--- src/rtl/inst_fetch_unit.sv ---
// Instruction fetch stage: IDLE/RUN/HALT sequencer driving the PC, ROM address and IF/ID register.
// One-edge fetch latency; Stall holds PC and IF/ID, Jump/Branch redirect overrides Stall and inserts a bubble.
module inst_fetch_unit #(
    parameter logic [31:0] RESET_PC = 32'h00000000,
    parameter int          CNT_W    = 32
) (
    input  logic             clk,
    input  logic             rst_n,
    input  logic             Start,
    input  logic             HaltReq,
    input  logic             Stall,
    input  logic             Jump,
    input  logic [25:0]      JIndex,
    input  logic             Branch,
    input  logic [15:0]      BrImm,
    input  logic [31:0]      IdPC4,
    output logic [31:0]      Addr,
    input  logic [31:0]      INST,
    output logic [31:0]      IF_ID_INST,
    output logic [31:0]      IF_ID_PC4,
    output logic             IF_ID_Valid,
    output logic [1:0]       State,
    output logic [CNT_W-1:0] FetchCnt
);

    typedef enum logic [1:0] {
        IDLE = 2'b00,
        RUN  = 2'b01,
        HALT = 2'b10
    } state_t;

    state_t             state_q, state_d;
    logic [31:0]        pc_q, pc_d;
    logic [31:0]        inst_q, inst_d;
    logic [31:0]        pc4_q, pc4_d;
    logic               vld_q, vld_d;
    logic [CNT_W-1:0]   cnt_q, cnt_d;

    logic [31:0]        pc_plus4;
    logic [31:0]        jmp_target;
    logic [31:0]        br_target;

    assign pc_plus4   = pc_q + 32'd4;
    assign jmp_target = {IdPC4[31:28], JIndex, 2'b00};
    assign br_target  = IdPC4 + {{14{BrImm[15]}}, BrImm, 2'b00};

    always_comb begin
        state_d = state_q;
        pc_d    = pc_q;
        inst_d  = inst_q;
        pc4_d   = pc4_q;
        vld_d   = vld_q;
        cnt_d   = cnt_q;
        case (state_q)
            IDLE: begin
                if (Start) begin
                    state_d = HaltReq ? HALT : RUN;
                end
            end
            RUN: begin
                if (HaltReq) begin
                    state_d = HALT;
                end
                // A redirect still lands even on the halting cycle; halting alone freezes the PC.
                if (Jump || Branch) begin
                    pc_d   = Jump ? jmp_target : br_target;
                    inst_d = 32'd0;
                    pc4_d  = 32'd0;
                    vld_d  = 1'b0;
                end else if (HaltReq) begin
                    inst_d = 32'd0;
                    pc4_d  = 32'd0;
                    vld_d  = 1'b0;
                end else if (!Stall) begin
                    pc_d   = pc_plus4;
                    inst_d = INST;
                    pc4_d  = pc_plus4;
                    vld_d  = 1'b1;
                    cnt_d  = cnt_q + CNT_W'(1);
                end
            end
            HALT: begin
                inst_d = 32'd0;
                pc4_d  = 32'd0;
                vld_d  = 1'b0;
            end
            default: begin
                state_d = IDLE;
            end
        endcase
    end

    always_ff @(posedge clk or negedge rst_n) begin
        if (!rst_n) begin
            state_q <= IDLE;
            pc_q    <= RESET_PC;
            inst_q  <= 32'd0;
            pc4_q   <= 32'd0;
            vld_q   <= 1'b0;
            cnt_q   <= '0;
        end else begin
            state_q <= state_d;
            pc_q    <= pc_d;
            inst_q  <= inst_d;
            pc4_q   <= pc4_d;
            vld_q   <= vld_d;
            cnt_q   <= cnt_d;
        end
    end

    assign Addr        = pc_q;
    assign IF_ID_INST  = inst_q;
    assign IF_ID_PC4   = pc4_q;
    assign IF_ID_Valid = vld_q;
    assign State       = state_q;
    assign FetchCnt    = cnt_q;

endmodule
--- config.mk ---
export PLATFORM = ihp-sg13g2
export DESIGN_NAME = inst_fetch_unit
export DESIGN_NICKNAME = d
export VERILOG_FILES = /design/src/rtl/inst_fetch_unit.sv
export SDC_FILE = /design/constraint.sdc
export NUM_CORES = 1
export LEC_CHECK = 0
export BUFFER_PORTS_ARGS = -buffer_cell sg13g2_buf_2
export CAP_MARGIN = 20
export CORE_MARGIN = 20
export CORE_UTILIZATION = 45
export DETAILED_ROUTE_END_ITERATION = 12
export HOLD_SLACK_MARGIN = 0.05
export PLACE_DENSITY = 0.74
export SYNTH_ARGS = -nofsm -noshare
export SYNTH_HDL_FRONTEND = slang
export SYNTH_SLANG_ARGS = --single-unit
--- constraint.sdc ---
create_clock -name clk -period 1.8 [get_ports clk]
set_input_delay 0.36 -clock clk [delete_from_list [all_inputs] [get_ports clk]]
set_output_delay 0.36 -clock clk [all_outputs]
set_load 0.01 [all_outputs]
==> run_results.csv <==
group,metric,value,unit
timing,period_share,96.9,%
finish,seq_area,6420,um^2
status,status,"finished, violations left",
clock_tree,cts_root_buf,"buf_8",
min_path,hold_class,"primary input to flop",
place,place_congestion,0.594,
finish,stdcell_count,1338,
power,power_frac_clock,34.5,%
setup_path,crit_type,"flop to flop",
setup_path,cp.arrival,1990,ps
setup_path,critPathCaptureType,"flop",
timing,setup_ws,55.0,ps
finish,multi_input_area,6850,um^2
floorplanning,die_w,219,um
yosys,postSynthAreaPerCell,15.3,um^2
timing,fmax,573,MHz
floorplanning,ios,244,
yosys,ys_seq_area_share,44.7,%
clock_tree,insertion_delay,370,ps
routing,wl_per_cell,28.6,um
clock_tree,clock_path_buffers,3,
clock_tree,cts_tree,"built",
grt,grt_pass1_vias,8160,
flow_run,cap_violations,0,
power,power_density,570,nW/um^2
finish,fin_nets,1450,
timing,skew,10.1,ps
routing,num_vias,8021,
grt,grt_util_all_layers,10.4,%
finish,drive_above_1_share,24.8,%
floorplanning,num_rows,46,
setup_path,cp_cell_sequence,"and3_1, nand4_1, buf_2, nor4_2, nand3_1, nor2_2, xnor2_1, o21ai_1, nor4_2, nor3_1",
timing,slew_headroom,86.9,%
yosys,yosysUniqueCellTypes,34,
setup_path,critical_path.slowest_cell,"dfrbpq_1",
routing,avgViaCountPerCell,5.99,
place,pre_cts_ws,-137,ps
floorplanning,initial_core_util,46.4,%
timing,setup-violations-final,0,
timing,tightest_slew,328,ps
floorplanning,dieArea,47800,um^2
floorplanning,die_h,219,um
clock_tree,cts_sinks,131,
yosys,synth_nets,1054,
grt,grt_util_metal4,0.157,%
routing,ant_nets,0,
routing,first_iter_violations,416,
power,p_seq_share,45.7,%
setup_path,cpPeakStageDelay,250,ps
power,power.internal,8.13,mW
power,swShare,24.3,%
grt,metal3_usage,18.0,%
power,vdd_drop_max,10300,uV
yosys,ys_ff_latch,131,
power,p_leak,881,nW
routing,drc,0,
timing,finalHoldViolations,0,
grt,overflow,0,
timing,fin_crit,1740,ps
clock_tree,cts_hold_buf,0,
power,combPwrFrac,19.9,%
timing,slew_viol_final,0,
finish,nFillCells,1649,
routing,wl,38200,um
yosys,syn-cell-area,14400,um^2
timing,drv_fanout,1,
yosys,synth_warnings,1,
clock_tree,htreeDepth,5,
grt,use_metal2,24.2,%
setup_path,required,2040,ps
place,dp_hpwl,31000,um
timing,hold_slack,138,ps
finish,areaGrowthSynthToFinish,31.1,%
floorplanning,tapCellCount,0,
grt,top_usage_layer,"Metal2",
routing,dr.pass1.iters,4,
setup_path,path_max_fanout,7,
status,violations,"max-fanout violations",
floorplanning,core_area,31000,um^2
place,portBuffers,243,
setup_path,start_kind,"flop",
setup_path,path_common_cell,"nor4_2",
grt,grt_max_degree,17,
grt,grt_pass1_wl,57300,um
timing,grt_setup_unrepaired,"yes",
power,switchingPower,2.61,mW
finish,n_antenna_cell,0,
yosys,synthCells,941,
grt,antenna_found_initial,0,
clock_tree,clk_pin_slew_worst_paths,20,ps
place,dp_cells,1282,
clock_tree,cts_buffers,49,
setup_path,reg2reg_setup_slack,60,ps
power groups by stage:
stage          Sequential (mW)  Combinational [mW]  Clock [mW]
2_1_floorplan             4.91                1.08           0
3_3_place_gp              4.91                2.10           0
3_5_place_dp              4.93                2.13           0
4_1_cts                   4.90                2.14        3.73
5_1_grt                   4.96                2.34        3.87
6_report                  4.90                2.14        3.70
per-stage QoR:
step	power, mW	util (%)	instance area, um^2	TNS (ps)
finish	10.7	60.8	18800	0
global route	11.2	60.8	18800	-40.0
floorplan	5.99	-	14400	0
CTS	10.8	60.7	18800	0
global placement	7.01	55.8	17300	-477
detailed placement	7.06	55.8	17300	-1180
layer usage:
layer	wire length, um	vias up	share of wire, %
Metal1	-	4123	-
Metal2	18600	3703	49
Metal5	0	-	0
Metal3	18500	195	48
Metal4	1140	0	3.0
area by class of cell:
| class | instances | share of cell area [%] |
|---|---|---|
| Multi-Input combinational cell | 653 | 36.4 |
| Clock buffer | 49 | 7.98 |
| Sequential cell | 131 | 34.1 |
| Timing Repair Buffer | 424 | 19.3 |
| Clock inverter | 3 | 0.0867 |
| Inverter | 78 | 2.25 |
Yosys cell counts:
cell	instances	share of area (%)
or3_1	6	0.53
a21oi_1	44	2.8
nand2_1	70	3.5
buf_1	60	3.0
xor2_1	38	3.8
nor2_2	6	0.45
nor4_1	8	0.61
mux2_1	7	0.88
or4_1	4	0.40
nand4_1	18	1.4
buf_2	11	0.69
and3_1	8	0.71
dfrbpq_1	131	45
a21oi_2	1	0.10
o21ai_1	79	5.0
and2_1	22	1.4
nand2_2	2	0.15
nor2b_1	8	0.51
nand3b_1	6	0.53
and4_1	10	1.0
a221oi_1	18	1.8
nor2_1	60	3.0
buf_8	4	0.66
inv_1	78	3.0
nor4_2	6	0.91
a21o_1	11	0.97
nor3_1	26	1.6
xnor2_1	60	6.1
a22oi_1	64	4.8
nor3_2	1	0.11
nand2b_1	19	1.2
buf_4	4	0.40
nand3_1	38	2.4
or2_1	13	0.82
flip-flops by register name, summed over array words and instances, names as in the netlist:
name / flops
FetchCnt: 32
State: 2
IF_ID_INST: 32
IF_ID_Valid: 1
Addr: 32
IF_ID_PC4: 32
final timing paths:
kind / start / endpoint / cells after the start
min: HaltReq / State[0] / 2
min reg2reg: IF_ID_PC4[22] / IF_ID_PC4[22] / 2
max reg2reg: Addr[8] / Addr[27] / 10
max in group asynchronous: rst_n / IF_ID_PC4[2] / 3
min in group asynchronous: rst_n / IF_ID_INST[10] / 1
max: Addr[8] / Addr[27] / 10
cells in the final DEF (no fill, tap or decap), drive strengths merged, types with 13 or more instances in the layout:
| master | n |
|---|---|
| buf | 473 |
| dfrbpq | 131 |
| inv | 81 |
| o21ai | 79 |
| nand2 | 72 |
| nor2 | 66 |
| a22oi | 64 |
| xnor2 | 60 |
| a21oi | 45 |
| nand3 | 38 |
| xor2 | 38 |
| nor3 | 27 |
| and2 | 22 |
| nand2b | 19 |
| nand4 | 18 |
| a221oi | 18 |
| nor4 | 14 |
| or2 | 13 |
timing repair:
action,4_1_cts,5_1_grt
setup endpoints to repair,0,11
resized for setup,0,2
setup buffers,0,4
hold endpoints to repair,0,0
critical path, delay by kind of cell, from the launching register on:
family                 cells  cell delay [ps]
AO/OA/AOI/OAI              1              130
XOR/XNOR                   1              150
buffers and inverters      1              160
flip-flops                 1              250
AND/OR/NAND/NOR            7              940
kinds of logic after synthesis:
family                 Yosys count  synth area share [%]
AO/OA/AOI/OAI                  217                  15.5
XOR/XNOR                        98                  9.90
buffers and inverters          157                  7.74
flip-flops                     131                  44.7
multiplexers                     7                 0.884
AND/OR/NAND/NOR                331                  21.3
No activity file was read; power rests on OpenSTA's default activity.
